<file path="config.mk">
export PLATFORM = asap7
export DESIGN_NAME = mem_arbiter_flat
export DESIGN_NICKNAME = d
export VERILOG_FILES = /design/src/rtl/mem_pkg.sv /design/src/rtl/mem_arbiter_if.sv /design/src/rtl/mem_arbiter_rr_pick.sv /design/src/rtl/mem_arbiter.sv /design/src/flat_wrapper.sv
export SDC_FILE = /design/constraint.sdc
export NUM_CORES = 1
export LEC_CHECK = 0
export ABC_AREA = 1
export BUFFER_PORTS_ARGS = -buffer_cell BUFx4_ASAP7_75t_R
export CAP_MARGIN = 20
export CORE_ASPECT_RATIO = 0.75
export CORE_MARGIN = 2
export CORE_UTILIZATION = 28
export CORNER = TC
export CTS_CLUSTER_DIAMETER = 10
export DETAILED_ROUTE_END_ITERATION = 16
export MAX_ROUTING_LAYER = M5
export PLACE_DENSITY_LB_ADDON = 0.25
export SLEW_MARGIN = 25
export SYNTH_ARGS = -nofsm -noshare
export SYNTH_HDL_FRONTEND = slang
export SYNTH_SLANG_ARGS = --single-unit
</file>
<file path="constraint.sdc">
# times in ps, capacitances in fF
create_clock -name clk -period 300 [get_ports clk]
set_input_delay 60 -clock clk [delete_from_list [all_inputs] [get_ports clk]]
set_output_delay 60 -clock clk [all_outputs]
set_load 0.5 [all_outputs]
</file>
<file path="src/rtl/mem_pkg.sv">
// Shared encodings for the two-master RAM arbiter: memory commands,
// arbiter FSM states and requester identities.
package mem_pkg;

   typedef enum logic [1:0] {
      MNONE  = 2'b00,
      MREAD  = 2'b01,
      MWRITE = 2'b10
   } mem_cmd_t;

   typedef enum logic [1:0] {
      IDLE   = 2'b00,
      ACCESS = 2'b01,
      RESP   = 2'b10
   } arb_state_t;

   localparam logic OWNER_CPU = 1'b0;
   localparam logic OWNER_DMA = 1'b1;

endpackage

</file>
<file path="src/rtl/mem_arbiter_if.sv">
// Bus bundle between the CPU/DMA requesters, the arbiter and the RAM.
// The slave modport is the arbiter's view; master is the environment's view.
interface mem_arbiter_if #(
   parameter int ADDR_W = 9,
   parameter int DATA_W = 16
);

   logic              cpu_req;
   logic [1:0]        cpu_cmd;
   logic [ADDR_W-1:0] cpu_addr;
   logic [DATA_W-1:0] cpu_wdata;
   logic              cpu_ack;
   logic [DATA_W-1:0] cpu_rdata;

   logic              dma_req;
   logic [1:0]        dma_cmd;
   logic [ADDR_W-1:0] dma_addr;
   logic [DATA_W-1:0] dma_wdata;
   logic              dma_ack;
   logic [DATA_W-1:0] dma_rdata;

   logic [ADDR_W-1:0] ram_addr;
   logic              ram_write;
   logic [DATA_W-1:0] ram_din;
   logic [DATA_W-1:0] ram_dout;

   logic              busy;
   logic              owner;

   modport slave (
      input  cpu_req, cpu_cmd, cpu_addr, cpu_wdata,
      input  dma_req, dma_cmd, dma_addr, dma_wdata,
      input  ram_dout,
      output cpu_ack, cpu_rdata, dma_ack, dma_rdata,
      output ram_addr, ram_write, ram_din, busy, owner
   );

   modport master (
      output cpu_req, cpu_cmd, cpu_addr, cpu_wdata,
      output dma_req, dma_cmd, dma_addr, dma_wdata,
      output ram_dout,
      input  cpu_ack, cpu_rdata, dma_ack, dma_rdata,
      input  ram_addr, ram_write, ram_din, busy, owner
   );

endinterface

</file>
<file path="src/rtl/mem_arbiter_rr_pick.sv">
// Combinational two-way winner select. Round-robin on ties by default;
// defining ARB_CPU_PRIORITY_EN makes the CPU win every tie instead.
module rr_pick
   import mem_pkg::*;
(
   input  logic i_cpu_req,
   input  logic i_dma_req,
   input  logic i_last_grant,
   output logic o_grant,
   output logic o_pick
);

`ifdef ARB_CPU_PRIORITY_EN
   logic w_unused_last_grant;
   assign w_unused_last_grant = i_last_grant;
`endif

   // NOTE: every output gets a default before any branch so no latch is inferred.
   always_comb begin
      o_grant = i_cpu_req | i_dma_req;
      o_pick  = OWNER_CPU;
      if (i_cpu_req && i_dma_req) begin
`ifdef ARB_CPU_PRIORITY_EN
         o_pick = OWNER_CPU;
`else
         o_pick = (i_last_grant == OWNER_CPU) ? OWNER_DMA : OWNER_CPU;
`endif
      end else if (i_dma_req) begin
         o_pick = OWNER_DMA;
      end
   end

endmodule

</file>
<file path="src/rtl/mem_arbiter.sv">
// Serialises CPU and DMA accesses onto one synchronous single-port RAM
// (IDLE -> ACCESS -> RESP). Tie policy selected by ARB_CPU_PRIORITY_EN.
module mem_arbiter
   import mem_pkg::*;
#(
   parameter int ADDR_W = 9,
   parameter int DATA_W = 16
) (
   input logic          clk,
   input logic          reset,
   mem_arbiter_if.slave bus
);

   arb_state_t        r_state;
   arb_state_t        w_state_nxt;
   logic [1:0]        r_cmd;
   logic [ADDR_W-1:0] r_addr;
   logic [DATA_W-1:0] r_wdata;
   logic              r_owner;
   logic              r_last_grant;
   logic [DATA_W-1:0] r_cpu_rdata;
   logic [DATA_W-1:0] r_dma_rdata;

   logic              w_grant;
   logic              w_pick;
   logic              w_take;
   logic [ADDR_W-1:0] w_sel_addr;

   rr_pick u_rr_pick (
      .i_cpu_req    (bus.cpu_req),
      .i_dma_req    (bus.dma_req),
      .i_last_grant (r_last_grant),
      .o_grant      (w_grant),
      .o_pick       (w_pick)
   );

   assign w_take     = (r_state == IDLE) && w_grant && reset;
   assign w_sel_addr = (w_pick == OWNER_DMA) ? bus.dma_addr : bus.cpu_addr;

   always_comb begin
      w_state_nxt = r_state;
      unique case (r_state)
         IDLE:    if (w_take) w_state_nxt = ACCESS;
         ACCESS:  w_state_nxt = RESP;
         RESP:    w_state_nxt = IDLE;
         default: w_state_nxt = IDLE;
      endcase
   end

   // NOTE: sequential state uses non-blocking assignments so every flop sees pre-edge values.
   always_ff @(posedge clk or negedge reset) begin
      if (!reset) r_state <= IDLE;
      else        r_state <= w_state_nxt;
   end

   always_ff @(posedge clk or negedge reset) begin
      if (!reset) begin
         r_cmd        <= MNONE;
         r_addr       <= '0;
         r_wdata      <= '0;
         r_owner      <= OWNER_CPU;
         r_last_grant <= OWNER_DMA;
      end else if (w_take) begin
         r_owner      <= w_pick;
         r_last_grant <= w_pick;
         r_addr       <= w_sel_addr;
         r_cmd        <= (w_pick == OWNER_DMA) ? bus.dma_cmd   : bus.cpu_cmd;
         r_wdata      <= (w_pick == OWNER_DMA) ? bus.dma_wdata : bus.cpu_wdata;
      end
   end

   always_ff @(posedge clk or negedge reset) begin
      if (!reset) begin
         r_cpu_rdata <= '0;
         r_dma_rdata <= '0;
      end else if (r_state == ACCESS && r_cmd == MREAD) begin
         if (r_owner == OWNER_DMA) r_dma_rdata <= bus.ram_dout;
         else                      r_cpu_rdata <= bus.ram_dout;
      end
   end

   // The winner's address is shown to the RAM in the grant cycle so its
   // registered read data is already valid throughout ACCESS.
   assign bus.ram_addr  = w_take ? w_sel_addr : r_addr;
   assign bus.ram_din   = r_wdata;
   assign bus.ram_write = (r_state == ACCESS) && (r_cmd == MWRITE);

   assign bus.cpu_ack   = (r_state == RESP) && (r_owner == OWNER_CPU);
   assign bus.dma_ack   = (r_state == RESP) && (r_owner == OWNER_DMA);
   assign bus.cpu_rdata = r_cpu_rdata;
   assign bus.dma_rdata = r_dma_rdata;
   assign bus.busy      = (r_state != IDLE);
   assign bus.owner     = r_owner;

endmodule

</file>
<file path="src/flat_wrapper.sv">
// flat-port wrapper written by rule: the top's interface ports become plain ports
module mem_arbiter_flat import mem_pkg::*;
#(
   parameter int ADDR_W = 9,
   parameter int DATA_W = 16
)
  (clk, reset, bus_cpu_req, bus_cpu_cmd, bus_cpu_addr, bus_cpu_wdata, bus_dma_req, bus_dma_cmd, bus_dma_addr, bus_dma_wdata, bus_ram_dout, bus_cpu_ack, bus_cpu_rdata, bus_dma_ack, bus_dma_rdata, bus_ram_addr, bus_ram_write, bus_ram_din, bus_busy, bus_owner);
  mem_arbiter_if #(.ADDR_W(ADDR_W), .DATA_W(DATA_W)) bus_i ();
  input logic clk;
  input logic reset;
  input wire logic [$bits(bus_i.cpu_req)-1:0] bus_cpu_req;
  input wire logic [$bits(bus_i.cpu_cmd)-1:0] bus_cpu_cmd;
  input wire logic [$bits(bus_i.cpu_addr)-1:0] bus_cpu_addr;
  input wire logic [$bits(bus_i.cpu_wdata)-1:0] bus_cpu_wdata;
  input wire logic [$bits(bus_i.dma_req)-1:0] bus_dma_req;
  input wire logic [$bits(bus_i.dma_cmd)-1:0] bus_dma_cmd;
  input wire logic [$bits(bus_i.dma_addr)-1:0] bus_dma_addr;
  input wire logic [$bits(bus_i.dma_wdata)-1:0] bus_dma_wdata;
  input wire logic [$bits(bus_i.ram_dout)-1:0] bus_ram_dout;
  output wire logic [$bits(bus_i.cpu_ack)-1:0] bus_cpu_ack;
  output wire logic [$bits(bus_i.cpu_rdata)-1:0] bus_cpu_rdata;
  output wire logic [$bits(bus_i.dma_ack)-1:0] bus_dma_ack;
  output wire logic [$bits(bus_i.dma_rdata)-1:0] bus_dma_rdata;
  output wire logic [$bits(bus_i.ram_addr)-1:0] bus_ram_addr;
  output wire logic [$bits(bus_i.ram_write)-1:0] bus_ram_write;
  output wire logic [$bits(bus_i.ram_din)-1:0] bus_ram_din;
  output wire logic [$bits(bus_i.busy)-1:0] bus_busy;
  output wire logic [$bits(bus_i.owner)-1:0] bus_owner;
  assign bus_i.cpu_req = bus_cpu_req;
  assign bus_i.cpu_cmd = bus_cpu_cmd;
  assign bus_i.cpu_addr = bus_cpu_addr;
  assign bus_i.cpu_wdata = bus_cpu_wdata;
  assign bus_i.dma_req = bus_dma_req;
  assign bus_i.dma_cmd = bus_dma_cmd;
  assign bus_i.dma_addr = bus_dma_addr;
  assign bus_i.dma_wdata = bus_dma_wdata;
  assign bus_i.ram_dout = bus_ram_dout;
  assign bus_cpu_ack = bus_i.cpu_ack;
  assign bus_cpu_rdata = bus_i.cpu_rdata;
  assign bus_dma_ack = bus_i.dma_ack;
  assign bus_dma_rdata = bus_i.dma_rdata;
  assign bus_ram_addr = bus_i.ram_addr;
  assign bus_ram_write = bus_i.ram_write;
  assign bus_ram_din = bus_i.ram_din;
  assign bus_busy = bus_i.busy;
  assign bus_owner = bus_i.owner;
  mem_arbiter #(.ADDR_W(ADDR_W), .DATA_W(DATA_W)) u_core (.clk(clk), .reset(reset), .bus(bus_i));
endmodule
</file>
==> qor.tcl, run 1 <==
set qor(route.detailed.wl_per_inst_um) 1.99
set qor(finalHoldViolCount) 0
set qor(failed_checks) {negative setup slack}
set qor(first_iter_violations) 40
set qor(timing.critical_path.arrival_ps) 255
set qor(power.share.combinational) 0.482
set qor(wl_m4_um) 188
set qor(power.sequential.fraction) 0.336
set qor(seq_total_area_yosys) 0.444
set qor(grt_start_max_net_pins) 64
set qor(m3_length_um) 588
set qor(first_global_vias) 3996
set qor(htree_levels) 3
set qor(via_count) 4055
set qor(internal_power_uw) 788
set qor(worst_clock_skew_ps) 3.19
set qor(tritoncts) {done}
set qor(place_congestion) 0.550
set qor(dieWidth_um) 20.0
set qor(clk_path_buf_depth) 2
set qor(worst_pin_slew_ps) 153
set qor(postSynthCellCount) 408
set qor(maxSlewViolCount) 0
set qor(power_switching_uw) 410
set qor(maxClockFrequency_mhz) 3180
set qor(critical_path.startpoint) {u_core.r_state[1]$_DFFE_PN0P_}
set qor(placed_instance_area_um2) 71.9
set qor(layout-area-overhead-vs-synth_pct) 42.4
set qor(worst_setup_path_start_kind) {register}
set qor(setup_viol) 9
set qor(fin_area_um2) 76.6
set qor(rows) 43
set qor(crit_required_ps) 240
set qor(mostFrequentLayoutCell) {BUFx4_ASAP7_75t_R}
set qor(drtAntennaViolNets) 0
set qor(io_pins) 136
set qor(reg2reg_depth) 9
set qor(cts_buffers) 9
set qor(critical_path_slowest_stage_cell) {DFFASRHQNx1_ASAP7_75t_R}
set qor(endpoint_type_of_the_worst_setup_path) {primary output}
set qor(fp.dieH_um) 16.0
set qor(r2r_end) {u_core.bus.ram_din[3]$_DFFE_PN0P_}
set qor(detail_route.vias_per_cell) 5.64
set qor(rsz_0062_raised_after_global_routing) {true}
set qor(ys_seq_elements) 63
set qor(critical_path.cell_chain) {NAND2x2 > BUFx3 > BUFx16f > OAI21x1 > OAI21x1 > BUFx4f}
set qor(ys_warn_count) 1
set qor(min-delay-path-class) {input port to async pin}
set qor(finish.cell_count_without_fillers) 719
set qor(power.share.switching) 0.342
set qor(insertion_delay_ps) 62
set qor(route.detailed.drc) 0
set qor(cts_hold_repair.buffers) 0
set qor(dp_hpwl_um) 1100
set qor(timing.critical_path.to) {bus_ram_addr[1]}
set qor(initial_core_util) 0.291
set qor(final_cell_mix) {135 x BUFx4_ASAP7_75t_R, 122 x OAI21x1_ASAP7_75t_R, 104 x INVx1_ASAP7_75t_R}
set qor(layout_min_cycle_time_ps) 315
set qor(floorplan.die_area_um2) 320
set qor(grt_first_pass_wirelength_um) 2210
set qor(layout.nets) 702
set qor(synth_area_um2) 53.8
set qor(diodes) 0
set qor(outcome) {complete, but fails checks}
set qor(post-route-worst-setup-slack_ps) -14.9
set qor(post_synth.cell_area_avg_um2) 0.132
set qor(post_place_cells) 682
set qor(max_cap_viols) 0
set qor(final_layout_size_suffix_gt1_frac) 0.308
set qor(detail_route.wirelength_um) 1430
set qor(critical_path.max_stage_delay_ps) 70
set qor(groute.usage.overall) 0.0712
set qor(timing.final.crit_share) 1.05
set qor(yosys.cell_types.count) 17
set qor(clock_power_share) 0.182
set qor(reg2reg_from) {u_core.r_state[0]$_DFFE_PN0P_}
set qor(m2_wl_um) 572
set qor(ir_drop_v) 0.00644
set qor(timing.slew.headroom) 0.523
set qor(buffer_ports.inserted) 135
set qor(worst-r2r-setup-slack_ps) 11
set qor(core_um2) 185
set qor(power_per_cell_area_nw_per_um2) 15600
set qor(clkTransAtPathRegs_ps) 22
set qor(drt_pass1_iterations) 2
set qor(clock-root-buffer) {BUFx4_ASAP7_75t_R}
set qor(cts_sinks) 63
set qor(power.static_leakage_uw) 0.0544
set qor(cell_repeated_most_along_the_worst_path) {OAI21x1_ASAP7_75t_R}
set qor(globalRoute.totalOverflow) 0
set qor(worstSetupPathType) {register to primary output}
set qor(cp_max_fo) 6
-- layout make-up --
| cell class | count | area (um^2) |
|---|---|---|
| clock buffers | 16 | 2.08 |
| fillers | 971 | 108 |
| inverters | 106 | 4.71 |
| multi-input cells | 216 | 22.9 |
| flip-flops and latches | 63 | 23.9 |
| well taps | 86 | 2.51 |
| tie cells | 63 | 2.76 |
| repair buffers | 169 | 17.8 |
-- through the flow --
stage | power (uW) | hold slack (ps) | util | setup TNS, ps | worst slack, ps
4_1_cts | 1210 | 20.2 | 0.410 | -164 | -22.0
3_3_place_gp | 964 | 60.5 | 0.388 | 0 | 21.8
3_5_place_dp | 969 | 61.2 | 0.388 | 0 | 19.4
5_1_grt | 1250 | 18.5 | 0.414 | -247 | -29.1
6_report | 1200 | 17.7 | 0.414 | -121 | -14.9
2_1_floorplan | 730 | 33.3 | - | 0 | 44.8
-- worst max-delay path: cells and delay by family (launching register included) --
family | cells | cell delay, ps
AND/OR/NAND/NOR | 1 | 19
buffers and inverters | 3 | 67
AO/OA/AOI/OAI | 2 | 34
flip-flops | 1 | 70
-- logic make-up after synthesis --
kind of cell / synth area share
AOI/OAI and AO/OA: 0.264
buffers and inverters: 0.134
DFF: 0.444
other: 0.000813
and+or+nand+nor: 0.157
-- worst min path at each step --
| stage | endpoint | slack, ps | depth (start not counted) |
|---|---|---|---|
| after global routing | u_core.bus.ram_din[11]$_DFFE_PN0P_ | 18 | 3 |
| after detailed placement | u_core.r_last_grant$_DFFE_PN1P_ | 61 | 1 |
| final | u_core.bus.dma_rdata[4]$_DFFE_PN0P_ | 18 | 2 |
| after CTS | u_core.bus.ram_din[11]$_DFFE_PN0P_ | 20 | 3 |
| after global placement | u_core.r_last_grant$_DFFE_PN1P_ | 60 | 1 |
| after floorplan | u_core.r_last_grant$_DFFE_PN1P_ | 33 | 0 |
-- state kept, by name, indices dropped and copies added, names as in the netlist --
signal	cells
u_core.bus.cpu_rdata	16
u_core.bus.dma_rdata	16
u_core.bus.owner	1
u_core.bus.ram_din	16
u_core.r_addr	9
u_core.r_cmd	2
u_core.r_last_grant	1
u_core.r_state	2
-- Yosys cell counts, drive strengths merged --
library cell    n  share of area
AND2            1         0.0027
AND3            3         0.0049
BUF            23          0.047
DFFASRHQN      63           0.44
INV           106          0.087
NAND2          59          0.098
NOR2           30          0.051
OAI21         122           0.26
TIEHI           1        0.00081
-- routing by layer --
layer,track usage,share of wire,vias to the layer above
M7,-,0,-
M2,0.117,0.40,2176
M1,-,-,1600
M4,0.0399,0.13,67
M3,0.0933,0.41,212
M6,-,0,0
M5,0.0211,0.055,0
-- power by group through the flow --
stage | Combinational [uW] | Clock (uW) | Sequential [uW]
finish | 578 | 218 | 402
global route | 617 | 230 | 407
CTS | 581 | 222 | 402
detailed placement | 559 | 0 | 410
global placement | 555 | 0 | 409
floorplan | 323 | 0 | 407
-- what timing repair did --
| action | in CTS | in global routing |
|---|---|---|
| gates cloned | 2 | 1 |
| setup buffers | 12 | 6 |
| setup endpoints to repair | 11 | 12 |
| gates resized for setup | 20 | 4 |
| pin swaps | 21 | 3 |
Note: power is estimated with default switching activity, not from simulation.
==> inputs of run 2 (changes only) <==
--- a/config.mk
+++ b/config.mk
@@ -7,7 +7,7 @@
 export LEC_CHECK = 0
 export ABC_AREA = 1
 export BUFFER_PORTS_ARGS = -buffer_cell BUFx4_ASAP7_75t_R
-export CAP_MARGIN = 20
+export CAP_MARGIN = 15
 export CORE_ASPECT_RATIO = 0.75
 export CORE_MARGIN = 2
 export CORE_UTILIZATION = 28
==> constraint.sdc (replaced) <==
# times in ps, capacitances in fF
create_clock -name clk -period 285 [get_ports clk]
set_input_delay 57 -clock clk [delete_from_list [all_inputs] [get_ports clk]]
set_output_delay 57 -clock clk [all_outputs]
set_load 0.5 [all_outputs]
==> run 2 against run 1 <==
Against the previous run:
- the run still ends with negative setup slack unresolved
- sequential share of layout area up 0.25 points
- total power up 1.7%
- critical path depth unchanged
- cell area down 0.80%
- global-route usage down 0.071 points
- count of clock-buffer cells in the layout down 2
- highest routed layer unchanged
==> qor.tcl, run 2 (synthesis results as in run 1) <==
set qor(clock-root-buffer) {BUFx4_ASAP7_75t_R}
set qor(cp_max_fo) 5
set qor(dp_hpwl_um) 1100
set qor(finish.cell_count_without_fillers) 713
set qor(worst_pin_slew_ps) 140
set qor(detail_route.wirelength_um) 1420
set qor(grt_first_pass_wirelength_um) 2180
set qor(drt_pass1_iterations) 4
set qor(power.static_leakage_uw) 0.0531
set qor(rows) 43
set qor(globalRoute.totalOverflow) 0
set qor(timing.final.crit_share) 1.11
set qor(clkTransAtPathRegs_ps) 21
set qor(post-route-worst-setup-slack_ps) -32.4
set qor(grt_start_max_net_pins) 64
set qor(place_congestion) 0.563
set qor(final_layout_size_suffix_gt1_frac) 0.314
set qor(max_cap_viols) 0
set qor(timing.slew.headroom) 0.561
set qor(critical_path.max_stage_delay_ps) 68
set qor(layout-area-overhead-vs-synth_pct) 41.3
set qor(rsz_0062_raised_after_global_routing) {true}
set qor(crit_required_ps) 228
set qor(drtAntennaViolNets) 0
set qor(power_per_cell_area_nw_per_um2) 16000
set qor(finalHoldViolCount) 0
set qor(initial_core_util) 0.291
set qor(min-delay-path-class) {input port to register}
set qor(ir_drop_v) 0.00552
set qor(detail_route.vias_per_cell) 5.63
set qor(layout_min_cycle_time_ps) 317
set qor(core_um2) 185
set qor(worstSetupPathType) {register to primary output}
set qor(wl_m4_um) 225
set qor(post-layout-total-power_uw) 1220
set qor(cell_repeated_most_along_the_worst_path) {OAI21x1_ASAP7_75t_R}
set qor(m2_wl_um) 550
set qor(outcome) {complete, but fails checks}
set qor(layout.nets) 698
set qor(final_cell_mix) {131 x BUFx4_ASAP7_75t_R, 122 x OAI21x1_ASAP7_75t_R, 104 x INVx1_ASAP7_75t_R}
set qor(final.hold.worst_slack_ps) 21.2
set qor(route.detailed.drc) 0
set qor(worst_clock_skew_ps) 3.02
set qor(maxSlewViolCount) 0
set qor(fp.dieH_um) 16.0
set qor(first_iter_violations) 104
set qor(maxClockFrequency_mhz) 3150
set qor(setup_viol) 9
set qor(critical_path.cell_chain) {OAI21x1 > BUFx6f > NAND2x2 > NAND2x1 > OAI21x1 > BUFx4f}
set qor(tritoncts) {done}
set qor(first_global_vias) 3907
set qor(groute.usage.overall) 0.0705
set qor(m3_length_um) 575
set qor(clk_path_buf_depth) 2
set qor(timing.critical_path.arrival_ps) 260
set qor(io_pins) 136
set qor(via_count) 4014
set qor(cts_sinks) 63
set qor(failed_checks) {negative setup slack}
set qor(endpoint_type_of_the_worst_setup_path) {primary output}
set qor(dieWidth_um) 20.0
set qor(insertion_delay_ps) 62
set qor(floorplan.die_area_um2) 320
set qor(mostFrequentLayoutCell) {BUFx4_ASAP7_75t_R}
set qor(worst_setup_path_start_kind) {register}
set qor(post_place_cells) 684
set qor(critical_path_slowest_stage_cell) {DFFASRHQNx1_ASAP7_75t_R}
set qor(htree_levels) 3
set qor(cts_buffers) 9
set qor(buffer_ports.inserted) 135
set qor(setup_total_negative_slack_ps) -272
set qor(route.detailed.wl_per_inst_um) 1.99
set qor(cts_hold_repair.buffers) 0
set qor(final_core_utilization) 0.411
set qor(diodes) 0
[run 2: cell types whose count changed in the layout (fill, tap and decap cells not counted)]
| cell | delta |
|---|---|
| BUFx10_ASAP7_75t_R | -4 |
| NAND2x2_ASAP7_75t_R | +8 |
| BUFx4_ASAP7_75t_R | -4 |
| BUFx8_ASAP7_75t_R | +1 |
| BUFx16f_ASAP7_75t_R | -1 |
| BUFx3_ASAP7_75t_R | -2 |
| NAND2x1_ASAP7_75t_R | -8 |
| BUFx4f_ASAP7_75t_R | +4 |
[run 2: final cells by class]
cell class,instances,area [um^2]
multi-input combinational,216,23.4
fill,942,109
timing repair buffer,165,17.2
tie,63,2.76
sequential,63,23.9
tap,86,2.51
inverter,106,4.71
clock buffer,14,1.62
[run 2: routing by layer]
| metal | track usage | share of wire | vias to the layer above |
|---|---|---|---|
| M2 | 0.114 | 0.39 | 2144 |
| M4 | 0.0475 | 0.16 | 63 |
| M7 | - | 0 | - |
| M5 | 0.0198 | 0.048 | 0 |
| M6 | - | 0 | 0 |
| M3 | 0.0885 | 0.40 | 217 |
| M1 | - | - | 1590 |
[run 2: where the power goes]
part	internal (uW)	switching [uW]	leakage [uW]	total, uW
Clock	101	88.3	0.00200	190
Combinational	296	308	0.0399	604
Sequential	393	30.8	0.0111	424
[run 2: stage by stage]
stage | cell area [um^2] | setup WS, ps
6_report | 76.0 | -32.4
5_1_grt | 76.0 | -45.3
4_1_cts | 75.7 | -33.4
3_5_place_dp | 72.1 | 9.74
3_3_place_gp | 72.1 | 11.6
2_1_floorplan | 56.5 | 32.8
[run 2: critical path: cells and delay by family (launching register included)]
family                 cells  cell delay, ps
buffers and inverters      2              53
DFF                        1              68
and+or+nand+nor            2              23
AOI/OAI and AO/OA          2              51
[run 2: repair_timing]
action                     in CTS  in global routing
resized for setup              26                  5
gates cloned                    3                  0
setup buffers                   9                  3
setup endpoints to repair      11                 13
hold endpoints to repair        0                  0
pin swaps                      15                 10
[run 2: path summary, 6_finish.rpt]
| check | start | end | slack (ps) | cells after the start |
|---|---|---|---|---|
| min in group asynchronous | reset | u_core.bus.cpu_rdata[14]$_DFFE_PN0P_ | 25 | 2 |
| hold / removal | bus_dma_wdata[11] | u_core.bus.ram_din[11]$_DFFE_PN0P_ | 21 | 3 |
| setup reg to reg | u_core.r_state[1]$_DFFE_PN0P_ | u_core.bus.dma_rdata[7]$_DFFE_PN0P_ | 24 | 8 |
| max in group asynchronous | reset | u_core.r_last_grant$_DFFE_PN1P_ | 177 | 2 |
| setup / recovery | u_core.r_last_grant$_DFFE_PN1P_ | bus_ram_addr[4] | -32 | 6 |
| hold reg to reg | u_core.r_addr[3]$_DFF_PN0_ | u_core.r_addr[3]$_DFF_PN0_ | 65 | 3 |
==> inputs of run 3 (changes only) <==
--- a/config.mk
+++ b/config.mk
@@ -5,9 +5,9 @@
 export SDC_FILE = /design/constraint.sdc
 export NUM_CORES = 1
 export LEC_CHECK = 0
-export ABC_AREA = 1
+export ABC_CLOCK_PERIOD_IN_PS = 285
 export BUFFER_PORTS_ARGS = -buffer_cell BUFx4_ASAP7_75t_R
-export CAP_MARGIN = 15
+export CAP_MARGIN = 40
 export CORE_ASPECT_RATIO = 0.75
 export CORE_MARGIN = 2
 export CORE_UTILIZATION = 28
==> run 3 against run 2 <==
Against the previous run:
- the run still ends with negative setup slack unresolved
- first-iteration DRC count is 18% lower
- total power is 4.2% lower
- non-clock buffer count is 5 lower
- die area is 12% lower
- combinational power is 16% lower
- core utilization is 1.2 points higher
- sequential power is 8.3% higher
- clock power is 6% higher
- flip-flop and latch count stayed put
- final cell count is 15% lower
- cell area is 12% lower
- critical path type unchanged
==> qor.tcl, run 3 <==
set qor(outcome) {complete, but fails checks}
set qor(failed_checks) {negative setup slack}
set qor(worst_clock_skew_ps) 2.67
set qor(timing.final.crit_share) 1.15
set qor(fp.dieH_um) 15.1
set qor(diodes) 0
set qor(ys_warn_count) 1
set qor(floorplan.die_area_um2) 282
set qor(insertion_delay_ps) 61
set qor(asyncSetResetFlopFracSynth) 1.00
set qor(final_cell_mix) {135 x BUFx4_ASAP7_75t_R, 63 x DFFASRHQNx1_ASAP7_75t_R, 63 x TIEHIx1_ASAP7_75t_R}
set qor(clk_path_buf_depth) 2
set qor(route.detailed.wl_per_inst_um) 2.10
set qor(critical_path_slowest_stage_cell) {DFFASRHQNx1_ASAP7_75t_R}
set qor(power_per_cell_area_nw_per_um2) 17400
set qor(synth_top_cell_by_area) {DFFASRHQNx1_ASAP7_75t_R}
set qor(detail_route.vias_per_cell) 5.87
set qor(max_cap_viols) 0
set qor(clock-root-buffer) {BUFx4_ASAP7_75t_R}
set qor(synth_area_um2) 45.7
set qor(core_um2) 159
set qor(timing.critical_path.arrival_ps) 271
set qor(post-layout-total-power_uw) 1170
set qor(initial_core_util) 0.288
set qor(critical_path.cell_chain) {AND3x1 > OAI21x1 > BUFx3 > AO221x1 > OA21x2 > BUFx6f}
set qor(critical_path.max_stage_delay_ps) 61
set qor(postSynthCellCount) 307
set qor(cts_hold_repair.buffers) 0
set qor(maxSlewViolCount) 0
set qor(crit_required_ps) 228
set qor(synthMostInstantiatedCell) {DFFASRHQNx1_ASAP7_75t_R}
set qor(reg2reg_from) {u_core.r_state[0]$_DFFE_PN0P_}
set qor(min-delay-path-class) {input port to async pin}
set qor(worst-r2r-setup-slack_ps) 20
set qor(worst_setup_path_start_kind) {register}
set qor(reg2reg_depth) 8
set qor(grt_first_pass_wirelength_um) 1940
set qor(first_iter_violations) 85
set qor(layout-area-overhead-vs-synth_pct) 47.1
set qor(synth_area_leaders) {DFFASRHQNx1_ASAP7_75t_R 52%, OA21x2_ASAP7_75t_R 13%, AO221x1_ASAP7_75t_R 8.6%}
set qor(worstSetupPathType) {register to primary output}
set qor(critical_path.startpoint) {u_core.r_state[0]$_DFFE_PN0P_}
set qor(rsz_0062_raised_after_global_routing) {true}
set qor(rows) 40
set qor(power.static_leakage_uw) 0.0506
set qor(tritoncts) {done}
set qor(synthTopCellsByCount) {63 x DFFASRHQNx1_ASAP7_75t_R, 61 x INVx1_ASAP7_75t_R, 59 x OA21x2_ASAP7_75t_R}
set qor(via_count) 3544
set qor(groute.usage.overall) 0.0721
set qor(setup_total_negative_slack_ps) -365
set qor(first_global_vias) 3473
set qor(final_layout_size_suffix_gt1_frac) 0.504
set qor(layout_min_cycle_time_ps) 328
set qor(timing.critical_path.max_delay_family) {compound AO/OA/AOI/OAI gates}
set qor(m2_wl_um) 460
set qor(mostFrequentLayoutCell) {BUFx4_ASAP7_75t_R}
set qor(cts_buffers) 9
set qor(worst_pin_slew_ps) 75.8
set qor(finalHoldViolCount) 0
set qor(critical_path_buf_inv_count) 2
set qor(htree_levels) 3
set qor(detail_route.wirelength_um) 1270
set qor(cp_max_fo) 5
set qor(dp_hpwl_um) 992
set qor(layout.nets) 594
set qor(post_synth.cell_area_avg_um2) 0.149
set qor(timing.slew.headroom) 0.763
set qor(place_congestion) 0.594
set qor(m3_length_um) 502
set qor(r2r_end) {u_core.bus.ram_din[15]$_DFFE_PN0P_}
set qor(fin_area_um2) 67.2
set qor(ys_seq_elements) 63
set qor(setup_viol) 9
set qor(wl_m4_um) 233
set qor(ir_drop_v) 0.00513
set qor(final.hold.worst_slack_ps) 9.85
set qor(globalRoute.totalOverflow) 0
set qor(drt_pass1_iterations) 4
set qor(drtAntennaViolNets) 0
set qor(post-route-worst-setup-slack_ps) -43.3
set qor(buffer_ports.inserted) 135
set qor(seq_total_area_yosys) 0.523
set qor(maxClockFrequency_mhz) 3050
set qor(area_share_of_the_largest_cell_type_after_synthesis) 0.523
set qor(synth_ff_type) {DFFASRHQNx1_ASAP7_75t_R}
set qor(route.detailed.drc) 0
set qor(grt_start_max_net_pins) 34
set qor(endpoint_type_of_the_worst_setup_path) {primary output}
set qor(io_pins) 136
set qor(placed_instance_area_um2) 64.5
set qor(yosys.cell_types.count) 19
set qor(dieWidth_um) 18.7
set qor(cts_sinks) 63
set qor(clkTransAtPathRegs_ps) 21
## run 3: cell count changes after synthesis, sizes merged
cell   change
OAI21    -121
OA21      +59
INV       -42
NOR2      -28
AO221     +27
AND2      +26
NAND2     -25
AO21       +3
BUF        -3
OR5        +2
AND3       +1
## run 3: cells by family after synthesis
kind of cell    Yosys count  synth area share
other cells               1          0.000958
buf+inv                  84             0.117
simple gates             69             0.133
flops                    63             0.523
compound gates           90             0.226
## run 3: how the worst max path moves through the flow
stage,to,slack (ps),cells after the start
floorplan,bus_ram_addr[1],19,5
global placement,bus_ram_addr[7],-3,7
detailed placement,bus_ram_addr[0],-4,7
CTS,bus_ram_addr[1],-48,6
global route,bus_ram_addr[4],-56,6
finish,bus_ram_addr[4],-43,6
## run 3: per-stage QoR
stage / cells / util / setup WS (ps)
2_1_floorplan: 369 / - / 18.9
3_3_place_gp: 582 / 0.403 / -2.82
3_5_place_dp: 584 / 0.407 / -4.18
4_1_cts: 602 / 0.422 / -48.0
5_1_grt: 604 / 0.424 / -56.2
6_report: 604 / 0.424 / -43.3
## run 3: routing by layer
metal,vias to the layer above,GRT usage,part of all wire
M1,1355,-,-
M2,1869,0.109,0.36
M3,245,0.0907,0.40
M4,75,0.0540,0.18
M5,0,0.0235,0.056
M6,0,-,0
M7,-,-,0
## run 3: what timing repair did
item	CTS	global route
endpoints found under the setup margin	9	10
gates cloned	1	0
resized for setup	20	0
pin swaps	1	0
setup buffers	2	2
## run 3: final cells by class
type	instances	area, um^2
fillers	786	91.4
flip-flops and latches	63	23.9
repair buffers	160	17.1
multi-input cells	159	16.4
inverters	64	2.87
tie cells	63	2.76
well taps	80	2.33
clock buffers	13	1.65
clock inverters	2	0.146
## run 3: worst register-to-register path, stage delays in order, from the launching register on
cell	delay, ps
DFFASRHQNx1_ASAP7_75t_R	61
AND3x1_ASAP7_75t_R	31
OAI21x1_ASAP7_75t_R	19
BUFx3_ASAP7_75t_R	28
BUFx3_ASAP7_75t_R	20
BUFx3_ASAP7_75t_R	21
BUFx3_ASAP7_75t_R	26
AO221x1_ASAP7_75t_R	35
OA21x2_ASAP7_75t_R	18
## run 3: power by group
part	leakage (uW)	total, uW	internal, uW	switching (uW)
clock network	0.00225	201	109	92.3
registers	0.0114	459	398	60.5
logic	0.0369	507	338	168
